<file path="src/rtl/branch_resolve.sv">
// ID-stage branch resolver: decodes B/BL/B.cond/CBZ/BR, forwards EX flags,
// stalls register-operand branches until their operand is final, and registers the decision.
module branch_resolve (
    input  logic        clk,
    input  logic        reset,
    input  logic [31:0] instr,
    input  logic        instr_valid,
    input  logic [63:0] pc_id,
    input  logic        ex_setFlags,
    input  logic        ex_negative,
    input  logic        ex_zero,
    input  logic        ex_overflow,
    input  logic        ex_carry,
    input  logic [63:0] rt_data,
    input  logic        rt_valid,
    output logic        brTaken,
    output logic        uncondBr,
    output logic        BR,
    output logic [63:0] rData,
    output logic        stall,
    output logic        link_we,
    output logic [63:0] link_addr
);

    typedef enum logic {
        RUN     = 1'b0,
        WAIT_OP = 1'b1
    } state_e;

    state_e      state_q, state_d;
    logic [3:0]  flags_q;
    logic [3:0]  flagsEff;

    logic        brTaken_q, brTaken_d;
    logic        uncondBr_q, uncondBr_d;
    logic        br_q, br_d;
    logic [63:0] rData_q, rData_d;
    logic        linkWe_q, linkWe_d;
    logic [63:0] linkAddr_q, linkAddr_d;

    logic        isB, isBL, isCbz, isBcond, isBr;
    logic        needOp;
    logic        condMet;
    logic        stallRaw;
    logic        resolve;
    logic        fire;
    logic        unused_ok;

    assign isB     = (instr[31:26] == 6'b000101);
    assign isBL    = (instr[31:26] == 6'b100101);
    assign isCbz   = (instr[31:24] == 8'b10110100);
    assign isBcond = (instr[31:24] == 8'b01010100);
    assign isBr    = (instr[31:21] == 11'b11010110000);

    assign needOp   = instr_valid & (isCbz | isBr);
    // Flags produced in EX this cycle win over the stored copy.
    assign flagsEff = ex_setFlags ? {ex_negative, ex_zero, ex_overflow, ex_carry} : flags_q;
    assign unused_ok = ^{instr[20:4], flagsEff[0]};

    always_comb begin
        condMet = 1'b0;
        case (instr[3:0])
            4'h0:    condMet = flagsEff[2];
            4'h1:    condMet = ~flagsEff[2];
            4'hA:    condMet = (flagsEff[3] == flagsEff[1]);
            4'hB:    condMet = (flagsEff[3] != flagsEff[1]);
            default: condMet = 1'b0;
        endcase
    end

    always_ff @(posedge clk or negedge reset) begin
        if (!reset) begin
            state_q <= RUN;
        end else begin
            state_q <= state_d;
        end
    end

    always_comb begin
        state_d = state_q;
        case (state_q)
            RUN:     if (needOp && !rt_valid) state_d = WAIT_OP;
            WAIT_OP: if (rt_valid)            state_d = RUN;
            default: state_d = RUN;
        endcase
    end

    // The held instruction is resolved either directly in RUN or when the operand arrives.
    always_comb begin
        stallRaw = 1'b0;
        resolve  = 1'b0;
        case (state_q)
            RUN: begin
                stallRaw = needOp & ~rt_valid;
                resolve  = ~stallRaw;
            end
            WAIT_OP: begin
                stallRaw = ~rt_valid;
                resolve  = rt_valid;
            end
            default: begin
                stallRaw = 1'b0;
                resolve  = 1'b0;
            end
        endcase
        stall = stallRaw & reset;

        fire       = resolve & instr_valid;
        brTaken_d  = fire & (isB | isBL | (isBcond & condMet) | (isCbz & (rt_data == 64'd0)));
        uncondBr_d = fire & (isB | isBL);
        br_d       = fire & isBr;
        rData_d    = br_d ? rt_data : 64'd0;
        linkWe_d   = fire & isBL;
        linkAddr_d = linkWe_d ? (pc_id + 64'd4) : 64'd0;
    end

    always_ff @(posedge clk or negedge reset) begin
        if (!reset) begin
            flags_q    <= 4'b0000;
            brTaken_q  <= 1'b0;
            uncondBr_q <= 1'b0;
            br_q       <= 1'b0;
            rData_q    <= 64'd0;
            linkWe_q   <= 1'b0;
            linkAddr_q <= 64'd0;
        end else begin
            if (ex_setFlags) begin
                flags_q <= {ex_negative, ex_zero, ex_overflow, ex_carry};
            end
            brTaken_q  <= brTaken_d;
            uncondBr_q <= uncondBr_d;
            br_q       <= br_d;
            rData_q    <= rData_d;
            linkWe_q   <= linkWe_d;
            linkAddr_q <= linkAddr_d;
        end
    end

    assign brTaken   = brTaken_q;
    assign uncondBr  = uncondBr_q;
    assign BR        = br_q;
    assign rData     = rData_q;
    assign link_we   = linkWe_q;
    assign link_addr = linkAddr_q;

endmodule
</file>
<file path="config.mk">
export PLATFORM = ihp-sg13g2
export DESIGN_NAME = branch_resolve
export DESIGN_NICKNAME = d
export VERILOG_FILES = /design/src/rtl/branch_resolve.sv
export SDC_FILE = /design/constraint.sdc
export NUM_CORES = 1
export LEC_CHECK = 0
export BUFFER_PORTS_ARGS = -buffer_cell sg13g2_buf_2
export CORE_MARGIN = 35
export CORE_UTILIZATION = 35
export DETAILED_ROUTE_END_ITERATION = 6
export PLACE_DENSITY_LB_ADDON = 0.3
export SLEW_MARGIN = 20
export SYNTH_ARGS = -nofsm -noshare
export SYNTH_HDL_FRONTEND = slang
export SYNTH_SLANG_ARGS = --single-unit
</file>
<file path="constraint.sdc">
create_clock -name clk -period 2.9 [get_ports clk]
set_clock_uncertainty 0.05 [all_clocks]
set_input_delay 0 -clock clk [delete_from_list [all_inputs] [get_ports clk]]
set_output_delay 0 -clock clk [all_outputs]
set_load 0.01 [all_outputs]
</file>
# [After elaboration in Yosys (flattened, before gate mapping)]
# Cells that the tools add are included.
[totals] reg_bits=137 input_bits=169 out_inout_bits=133 elab_cells=51
[op_classes] addsub=1 n_eq_ne=10 muxes=9 bitwise=18 n_reduce_logical=4
[op_table] operator="64-bit 2-to-1 mux" n=2
[op_table] operator="64-bit by 3-bit adder with 64-bit output (second input constant)" n=1
[op_table] operator="64-bit zero test" n=1
[op_table] operator="11-bit equality test (second input constant)" n=1
[op_table] operator="1-bit AND" n=10
[op_table] operator="4-bit equality test (second input constant)" n=2
[op_table] operator="8-bit by 7-bit equality test with 1-bit output (second input constant)" n=1
[op_table] operator="8-bit equality test (second input constant)" n=1
[op_table] operator="6-bit by 3-bit equality test with 1-bit output (second input constant)" n=1
[op_table] operator="6-bit equality test (second input constant)" n=1
[op_table] operator="1-bit one-hot mux with 2 select lines" n=3
[op_table] operator="4-bit by 1-bit equality test with 1-bit output (second input constant)" n=1
[op_table] operator="4-bit zero test" n=1
[op_table] operator="4-bit 2-to-1 mux" n=1
[op_table] operator="1-bit inverter" n=4
[op_table] operator="1-bit bitwise OR" n=4
[op_table] operator="1-bit one-hot mux with 4 select lines" n=1
[op_table] operator="1-bit 2-to-1 mux" n=2
[op_table] operator="1-bit equality test" n=1
[op_table] operator="1-bit logical AND" n=1
[op_table] operator="1-bit zero test" n=1
[op_table] operator="1-bit inequality test" n=1

# [Longest topological paths before layout]
# Gate-level depths: netlist of run 1.
[logic_depth] depth_word=9 ltp_mapped=10 depth_no_buf=7

# [Least setup slack after synthesis of run 1]
# OpenSTA, ideal clock, no wires.
[synth_timing] kind="input to register" start="input port pc_id[5]" end="register linkAddr_q[55] (netlist: link_addr[55])" setup_ns=0.120 t_arrival_ns=1.184 required_time_ns=2.730 setup_slack_ns=1.546 stages=8 path_buffers=2 cell_sequence="and4_1 > buf_8 > nand4_1 > nor4_2 > buf_8 > nand4_1 > xor2_1 > nor2_2"
[synth_via] elab_chain_len=2
[synth_lines] item="from (decl)" line_no="8" text="input logic [63:0] pc_id,"
[synth_lines] item="64-bit by 3-bit adder with 64-bit output" line_no="114" text="linkAddr_d = linkWe_d ? (pc_id + 64'd4) : 64'd0;"
[synth_lines] item="64-bit 2-to-1 mux" line_no="114"
[synth_lines] item="named net linkAddr_d[55]" line_no="39" text="logic [63:0] linkAddr_q, linkAddr_d;"
[synth_lines] item="to (signal assigned)" line_no="135" text="linkAddr_q <= linkAddr_d;"
[synth_lines] item="to (decl)" line_no="39"
# The timed path passes the listed nets, and every way through them passes these cells.
# A chain may end at the register's enable or synchronous reset.

# [Worst setup path after layout of run 1]
[layout_timing] start="input port pc_id[36]" end="register linkAddr_q[58] (netlist: link_addr[58])"
# Same word-level chain as after synthesis.

==> impl_metrics.env, run 1 <==
export IMPL_r2r_start="flags_q[2]"
export IMPL_critPathLaunch="pc_id[36]"
export IMPL_synth_ff_type="dfrbpq_1"
export IMPL_crit_arrival_ns=2.80
export IMPL_grt_pass1_wl_um=50590
export IMPL_drv_fanout=1
export IMPL_rr_worst_depth=8
export IMPL_die_y_um=244.3
export IMPL_ys_types=30
export IMPL_post_cts_resized=0
export IMPL_grt_ovfl_total=0
export IMPL_rrSetupSlack_ns=0.95
export IMPL_syn_nets=700
export IMPL_clock_path_buffers=3
export IMPL_netlist_area_mm2=0.01063
export IMPL_gp_congestion=0.6154
export IMPL_start_kind="input pin"
export IMPL_routed_wirelength_um=36590
export IMPL_setup_violations=0
export IMPL_first_global_vias=6142
export IMPL_synth_seq_cells=136
export IMPL_port_buffers=283
export IMPL_antenna_found_initial=0
export IMPL_fin_util=0.6058
export IMPL_placed_cells=834
export IMPL_crit_type="in2reg"
export IMPL_cap_violations=0
export IMPL_max_freq_mhz=384.2
export IMPL_first_iter_violations=308
export IMPL_powerDensity_mw_per_mm2=290.8
export IMPL_rsz0062_at_grt="false"
export IMPL_via_per_inst=5.469
export IMPL_tightest_slew_ns=0.5093
export IMPL_cp_required_ns=3.09
export IMPL_via_count=5912
export IMPL_dp_hpwl_um=26860
export IMPL_cts_sinks=136
export IMPL_seqCellArea_mm2=0.006662
export IMPL_tap_cells=0
export IMPL_status="complete, but fails checks"
export IMPL_cts_tree="built"
export IMPL_drv_slew=0
export IMPL_min_period_over_period=0.8975
export IMPL_antenna_left=0
export IMPL_vdd_ir_drop_max_v=0.004676
export IMPL_die_w_um=244.3
export IMPL_drc=0
export IMPL_min_path_type="in2reg"
export IMPL_grt_start_max_net_pins=17
export IMPL_yosys_warnings=1
export IMPL_worstPathMaxFanout=8
export IMPL_slew_headroom=0.7969
export IMPL_endpoint="link_addr[58]"
export IMPL_r2r_end="brTaken"
export IMPL_synth_area_per_cell_um2=20.03
export IMPL_insertion_delay_ns=0.36
export IMPL_cts_setup_buffers=0
export IMPL_coreArea_mm2=0.02964
export IMPL_layout_drive_gt1_share=0.3127
export IMPL_dr_pass1_iters=4
export IMPL_ctsHtreeMaxLevel=5
export IMPL_crit_path_end_kind="register"
export IMPL_setup_tns_ns=0
export IMPL_grt_util_all_layers=0.07884
export IMPL_start_util=0.3588
export IMPL_final_nets=1244
export IMPL_fillerInstances=1446
export IMPL_syn_instance_count=531
export IMPL_cts_root_buffer="buf_8"
export IMPL_violations="fanout limit"
export IMPL_wl_per_cell_um=33.85
export IMPL_clkTransAtPathRegs_ns=0.02
export IMPL_ios=302
export IMPL_cts_buffers_inserted=49
export IMPL_placementRows=45
export IMPL_die_area_mm2=0.05969
export IMPL_multi_input_area_mm2=0.003683
export IMPL_area_delta_synth_final_pct=68.84
export IMPL_period_minus_slack_ns=2.603
export IMPL_ys_seq_area_frac=0.6265
export IMPL_hold_viol=0
export IMPL_hold_buffers=182
export IMPL_antennaDiodeCount=0
export IMPL_p_leak_nw=907.0
export IMPL_whs_ns=0.01463
export IMPL_final_cells=1081
-- cell usage after synthesis (3+ instances only) --
master | number | area, µm²
nor3_1 | 15 | 136.1
or3_1 | 3 | 38.10
xnor2_1 | 35 | 508.0
a21oi_1 | 5 | 45.36
nand2_1 | 24 | 174.2
nand3_1 | 19 | 172.4
and4_1 | 11 | 159.7
mux2_1 | 3 | 54.43
dfrbpq_1 | 136 | 6662
nor2_1 | 61 | 442.7
nand4_1 | 20 | 217.7
inv_1 | 12 | 65.32
and2_1 | 78 | 707.6
buf_2 | 5 | 45.36
buf_1 | 18 | 130.6
nor2_2 | 3 | 32.66
xor2_1 | 27 | 391.9
or2_1 | 5 | 45.36
and3_1 | 4 | 50.80
nor4_1 | 29 | 315.7
nand2b_1 | 5 | 45.36
-- worst min-delay path by stage --
| stage | cells after the start | start | end |
|---|---|---|---|
| floorplan | 1 | pc_id[2] | link_addr[2] |
| global route | 4 | instr[31] | link_addr[53] |
| detailed placement | 2 | pc_id[0] | link_addr[0] |
| CTS | 3 | pc_id[57] | link_addr[58] |
| finish | 4 | instr[31] | link_addr[53] |
| global placement | 2 | rt_valid | state_q |
-- area by class of cell --
type | count | share of cell area
Clock inverter | 8 | 0.002425
Inverter | 12 | 0.003638
Timing Repair Buffer | 518 | 0.3340
Multi-Input combinational cell | 358 | 0.2051
Clock buffer | 49 | 0.08377
Sequential cell | 136 | 0.3711
-- cell families (layout without fill, tap and decap cells) --
logic type                after synthesis  count (layout)  share of synthesized area
xor gates and xnor gates               62              62                    0.08463
AOI/OAI and AO/OA                      10              10                   0.009551
muxes                                   3               3                   0.005119
and+or+nand+nor                       283             283                     0.2471
buffers and inverters                  37             587                    0.02713
DFF                                   136             136                     0.6265
-- routing by layer --
layer   GRT usage  routed length [µm]
Metal2     0.1966               19550
Metal3     0.1249               16310
Metal4   0.001241                 729
Metal5          0                   0
-- report_power, final --
part           internal (mW)  switching [mW]  total (mW)
registers               2.55         0.00120        2.55
clock network           1.64           0.685        2.33
logic                  0.218           0.126       0.345
total                   4.41           0.813        5.22
-- cells in the final DEF (no fill, tap or decap), drive strengths merged, types with 2 or more instances in the layout --
cell type,netlist,routed
a21oi,6,6
and2,78,78
and3,4,4
and4,11,11
buf,25,377
dfrbpq,136,136
dlygate4sd3,0,190
inv,12,20
mux2,3,3
nand2,24,24
nand2b,5,5
nand3,19,19
nand4,20,20
nor2,64,64
nor2b,2,2
nor3,15,15
nor4,31,31
o21ai,2,2
or2,5,5
or3,3,3
xnor2,35,35
xor2,27,27
-- sequential cells by signal, summed over array words and instances, names as in the netlist --
name	count
state_q	1
rData	64
link_addr	64
uncondBr	1
flags_q	3
link_we	1
brTaken	1
BR	1
-- worst max-delay path, stage by stage --
cell and delay, ns:
dlygate4sd3_1 0.35, buf_2 0.10, and4_1 0.21, nand3_1 0.21, nor4_1 0.49, buf_1 0.26, and4_1 0.22, nand3_1 0.10
dlygate4sd3_1 0.41, a21oi_1 0.08, dlygate4sd3_1 0.38
-- metrics by stage --
| step | worst slack [ns] | power (mW) | area [µm²] |
|---|---|---|---|
| floorplan | 1.546 | 2.622 | 10630 |
| global placement | 1.036 | 2.749 | 13310 |
| detailed placement | 1.026 | 2.753 | 13310 |
| CTS | 0.4105 | 5.236 | 17820 |
| global route | 0.1138 | 5.372 | 17960 |
| finish | 0.2974 | 5.222 | 17960 |
Power figures use the tool's default switching activity.
==> run 2, diff against run 1 <==
- clock period: 2.9 -> 2.4 ns (I/O delays scaled with it)
==> impl_metrics.env, run 2 (same netlist as run 1, synthesis figures left out) <==
export IMPL_layout_drive_gt1_share=0.3169
export IMPL_antennaDiodeCount=0
export IMPL_status="complete, but fails checks"
export IMPL_layout_commonest_cell="buf_2"
export IMPL_antenna_found_initial=0
export IMPL_drv_slew=0
export IMPL_clock_path_buffers=3
export IMPL_grt_ovfl_total=0
export IMPL_insertion_delay_ns=0.37
export IMPL_area_delta_synth_final_pct=67.92
export IMPL_fillerInstances=1426
export IMPL_first_global_vias=6158
export IMPL_tap_cells=0
export IMPL_coreArea_mm2=0.02964
export IMPL_tightest_slew_ns=0.4926
export IMPL_die_w_um=244.3
export IMPL_critPathLaunch="pc_id[4]"
export IMPL_dr_pass1_iters=4
export IMPL_whs_ns=0.04887
export IMPL_powerDensity_mw_per_mm2=353.8
export IMPL_crit_type="in2reg"
export IMPL_mostFrequentLayoutCells="buf_2 (285), dlygate4sd3_1 (182), dfrbpq_1 (136)"
export IMPL_dp_hpwl_um=26850
export IMPL_cts_setup_buffers=0
export IMPL_crit_path_max_incr_delay_ns=0.39
export IMPL_routed_wirelength_um=37690
export IMPL_vdd_ir_drop_max_v=0.006019
export IMPL_die_area_mm2=0.05969
export IMPL_period_minus_slack_ns=2.143
export IMPL_via_per_inst=5.502
export IMPL_wl_metal3_um=16500
export IMPL_crit_arrival_ns=2.33
export IMPL_ios=302
export IMPL_grt_pass1_wl_um=52090
export IMPL_r2r_end="brTaken"
export IMPL_min_path_type="in2reg"
export IMPL_routed_top_layer="Metal5"
export IMPL_cts_tree="built"
export IMPL_wl_metal2_um=20100
export IMPL_start_util=0.3588
export IMPL_first_iter_violations=353
export IMPL_wl_per_cell_um=35.03
export IMPL_clkTransAtPathRegs_ns=0.03
export IMPL_hold_viol=0
export IMPL_endpoint="link_addr[27]"
export IMPL_p_leak_nw=916.3
export IMPL_cap_violations=0
export IMPL_placementRows=45
export IMPL_start_kind="input pin"
export IMPL_drv_fanout=1
export IMPL_cts_root_buffer="buf_8"
export IMPL_final_nets=1239
export IMPL_port_buffers=283
export IMPL_violations="fanout limit"
export IMPL_grt_util_all_layers=0.08177
export IMPL_max_freq_mhz=466.7
export IMPL_cp_required_ns=2.59
export IMPL_setup_violations=0
export IMPL_setup_tns_ns=0
export IMPL_crit_chain="dlygate4sd3_1 > buf_2 > and4_1 > nand4_1 > nor4_2 > buf_1 > buf_1 > nand3_1 > xor2_1 > dlygate4sd3_1 > nor2_1"
export IMPL_min_period_over_period=0.8929
export IMPL_gp_congestion=0.6169
export IMPL_antenna_left=0
export IMPL_rsz0062_at_grt="false"
export IMPL_finalPower_mw=6.317
export IMPL_via_count=5920
export IMPL_cts_sinks=136
export IMPL_rrSetupSlack_ns=0.40
export IMPL_grt_start_max_net_pins=17
export IMPL_ctsHtreeMaxLevel=5
export IMPL_cts_buffers_inserted=49
export IMPL_cp_slowest_cell="dlygate4sd3_1"
export IMPL_wl_metal4_um=1077
export IMPL_worstPathMaxFanout=8
export IMPL_die_y_um=244.3
export IMPL_drc=0
export IMPL_rr_worst_depth=8
export IMPL_crit_path_end_kind="register"
export IMPL_slew_headroom=0.8035
export IMPL_r2r_start="flags_q[2]"
## run 2: timing repair
item | in CTS | in global routing
endpoints found under the hold margin | 135 | 2
resized for setup | 0 | 0
hold buffers | 180 | 2
## run 2: worst min path at each step
stage                            from             to  slack [ns]  cells past startpoint
after floorplan              pc_id[2]   link_addr[2]       0.006                      1
after global placement       pc_id[1]   link_addr[1]        0.10                      2
after detailed placement     pc_id[0]   link_addr[0]        0.10                      2
after CTS                   pc_id[58]  link_addr[58]       -0.15                      4
after global routing      instr_valid       rData[6]        0.04                      4
final                     instr_valid       rData[6]        0.05                      4
## run 2: final cells by class
cell class                 instances  area [µm²]  area share
clock buffer                      49        1504     0.08423
clock inverter                     8       43.55    0.002439
inverter                          12       65.32    0.003658
multi-input combinational        358        3683      0.2063
sequential                       136        6662      0.3731
timing repair buffer             513        5899      0.3303
## run 2: power breakdown
| group | internal [mW] | total, mW | switching [mW] |
|---|---|---|---|
| clock network | 1.98 | 2.82 | 0.836 |
| registers | 3.08 | 3.08 | 0.00170 |
| logic | 0.260 | 0.416 | 0.156 |
## run 2: layer usage
layer   vias up  GRT usage
Metal1     2976          -
Metal2     2785     0.2078
Metal3      155     0.1261
Metal4        4   0.001752
Metal5        -          0
## run 2: metrics by stage
| stage | area, µm² | util | std cells | setup WS [ns] |
|---|---|---|---|---|
| after global routing | 17860 | 0.6025 | 1076 | 0.1288 |
| final | 17860 | 0.6025 | 1076 | 0.2572 |
| after floorplan | 10630 | - | 531 | 1.046 |
| after CTS | 17820 | 0.6014 | 1074 | 0.3094 |
| after detailed placement | 13340 | 0.4500 | 837 | 0.6412 |
| after global placement | 13340 | 0.4500 | 837 | 0.6389 |
## run 2: critical path, delay by kind of cell
family	cells	cell delay (ns)
buffers and inverters	5	1.25
AND/OR/NAND/NOR	5	0.97
XOR/XNOR	1	0.11
==> run 3, diff against run 2 <==
==> constraint.sdc (replaced) <==
create_clock -name clk -period 2.4 [get_ports clk]
set_clock_uncertainty 0.05 [all_clocks]
set_input_delay 0.36 -clock clk [delete_from_list [all_inputs] [get_ports clk]]
set_output_delay 0.36 -clock clk [all_outputs]
set_load 0.01 [all_outputs]
==> impl_metrics.env, run 3 (same netlist as run 1, synthesis figures left out) <==
export IMPL_placementRows=45
export IMPL_period_minus_slack_ns=1.736
export IMPL_coreArea_mm2=0.02964
export IMPL_insertion_delay_ns=0.37
export IMPL_dr_pass1_iters=4
export IMPL_rsz0062_at_grt="false"
export IMPL_min_period_over_period=0.7231
export IMPL_wl_metal4_um=104
export IMPL_seq_power_share=0.505
export IMPL_crit_type="in2out"
export IMPL_cp_required_ns=1.99
export IMPL_status="complete, but fails checks"
export IMPL_r2r_start="state_q"
export IMPL_cts_buffers_inserted=49
export IMPL_rrSetupSlack_ns=1.21
export IMPL_area_delta_synth_final_pct=40.52
export IMPL_drv_fanout=1
export IMPL_routed_wirelength_um=31340
export IMPL_via_per_inst=5.350
export IMPL_violations="fanout limit"
export IMPL_placed_cells=845
export IMPL_final_cells=902
export IMPL_wl_per_cell_um=34.75
export IMPL_final_nets=1065
export IMPL_powerDensity_mw_per_mm2=408.4
export IMPL_worstPathMaxFanout=5
export IMPL_crit_path_end_kind="primary output"
export IMPL_min_path_type="in2reg"
export IMPL_gp_congestion=0.6182
export IMPL_cts_setup_buffers=0
export IMPL_grt_util_all_layers=0.06730
export IMPL_layout_drive_gt1_share=0.3780
export IMPL_mostFrequentLayoutCells="buf_2 (285), dfrbpq_1 (136), and2_1 (78)"
export IMPL_dp_hpwl_um=26700
export IMPL_cap_violations=0
export IMPL_grt_start_max_net_pins=17
export IMPL_ios=302
export IMPL_vdd_ir_drop_max_v=0.02135
export IMPL_max_freq_mhz=576.2
export IMPL_clkTransAtPathRegs_ns=0.03
export IMPL_wl_metal3_um=15310
export IMPL_slew_headroom=0.8175
export IMPL_p_leak_nw=1025
export IMPL_antennaDiodeCount=0
export IMPL_crit_chain="buf_2 > nand2b_1 > nor4_1 > a21oi_1 > nand2b_1 > a21oi_1 > and2_1 > buf_2"
export IMPL_start_kind="input pin"
export IMPL_post_cts_resized=0
export IMPL_tightest_slew_ns=0.4576
export IMPL_cts_sinks=136
export IMPL_hold_start="rt_valid"
export IMPL_comb_power_share=0.037
export IMPL_drc=0
export IMPL_hold_viol=0
export IMPL_crit_arrival_ns=1.33
export IMPL_cp_slowest_cell="nor4_1"
export IMPL_die_y_um=244.3
export IMPL_clock_path_buffers=3
export IMPL_wl_metal2_um=15930
export IMPL_port_buffers=283
export IMPL_setup_violations=0
export IMPL_r2r_end="link_addr[31]"
export IMPL_routed_top_layer="Metal4"
export IMPL_antenna_left=0
export IMPL_first_iter_violations=203
export IMPL_cts_root_buffer="buf_8"
export IMPL_layout_commonest_cell="buf_2"
export IMPL_cts_tree="built"
export IMPL_switching_power_mw=0.9327
export IMPL_setup_tns_ns=0
export IMPL_first_global_vias=5038
export IMPL_antenna_found_initial=0
export IMPL_grt_pass1_wl_um=42190
export IMPL_die_w_um=244.3
export IMPL_p_int_mw=5.169
export IMPL_sw_frac_of_total=0.1528
export IMPL_rr_worst_depth=6
export IMPL_ctsHtreeMaxLevel=5
export IMPL_via_count=4826
export IMPL_start_util=0.3588
export IMPL_grt_ovfl_total=0
export IMPL_die_area_mm2=0.05969
export IMPL_critPathLaunch="instr[27]"
export IMPL_min_to="state_q"
export IMPL_tap_cells=0
export IMPL_clkPwrFrac=0.458
export IMPL_drv_slew=0
export IMPL_holdPathStages=2
export IMPL_crit_path_max_incr_delay_ns=0.24
export IMPL_hold_buffers=0
==> run 3: power by group through the flow <==
stage | registers (mW) | clock network, mW | logic (mW)
finish | 3.08 | 2.80 | 0.224
global route | 3.08 | 2.96 | 0.245
CTS | 3.08 | 2.84 | 0.224
detailed placement | 3.11 | 0 | 0.223
global placement | 3.11 | 0 | 0.219
floorplan | 3.11 | 0 | 0.0594
==> run 3: how the worst max path moves through the flow <==
stage,to,slack (ns),depth (start not counted)
6_report,stall,0.66,8
5_1_grt,stall,0.62,8
4_1_cts,stall,0.68,8
3_5_place_dp,link_addr[32],0.45,9
3_3_place_gp,link_addr[58],0.49,9
2_1_floorplan,link_addr[55],0.69,8
==> run 3: final cells by class <==
type,instances,area [µm²]
clock buffer,49,1504
fill,1683,14690
timing repair buffer,339,2985
multi-input combinational,358,3683
sequential,136,6662
inverter,12,65.32
clock inverter,8,43.55
==> run 3: layer usage <==
metal / vias up / global-route usage
Metal1: 2619 / -
Metal2: 2175 / 0.1552
Metal3: 32 / 0.1175
Metal4: 0 / 0
Metal5: - / 0
==> run 3: worst max-delay path: cells and delay by family <==
kind | cells | cell delay (ns)
buffers and inverters | 2 | 0.15
AND/OR/NAND/NOR | 4 | 0.63
AO/OA/AOI/OAI | 2 | 0.19
==> run 3: metrics by stage <==
step | utilization | hold WS, ns | total power, mW | setup slack (ns) | instance area, µm²
CTS | 0.5042 | 0.05471 | 6.146 | 0.6825 | 14940
floorplan | - | 0.2263 | 3.168 | 0.6861 | 10630
finish | 0.5042 | 0.07775 | 6.103 | 0.6645 | 14940
detailed placement | 0.4520 | 0.2486 | 3.329 | 0.4530 | 13400
global placement | 0.4520 | 0.2473 | 3.325 | 0.4891 | 13400
global route | 0.5042 | 0.02629 | 6.281 | 0.6233 | 14940
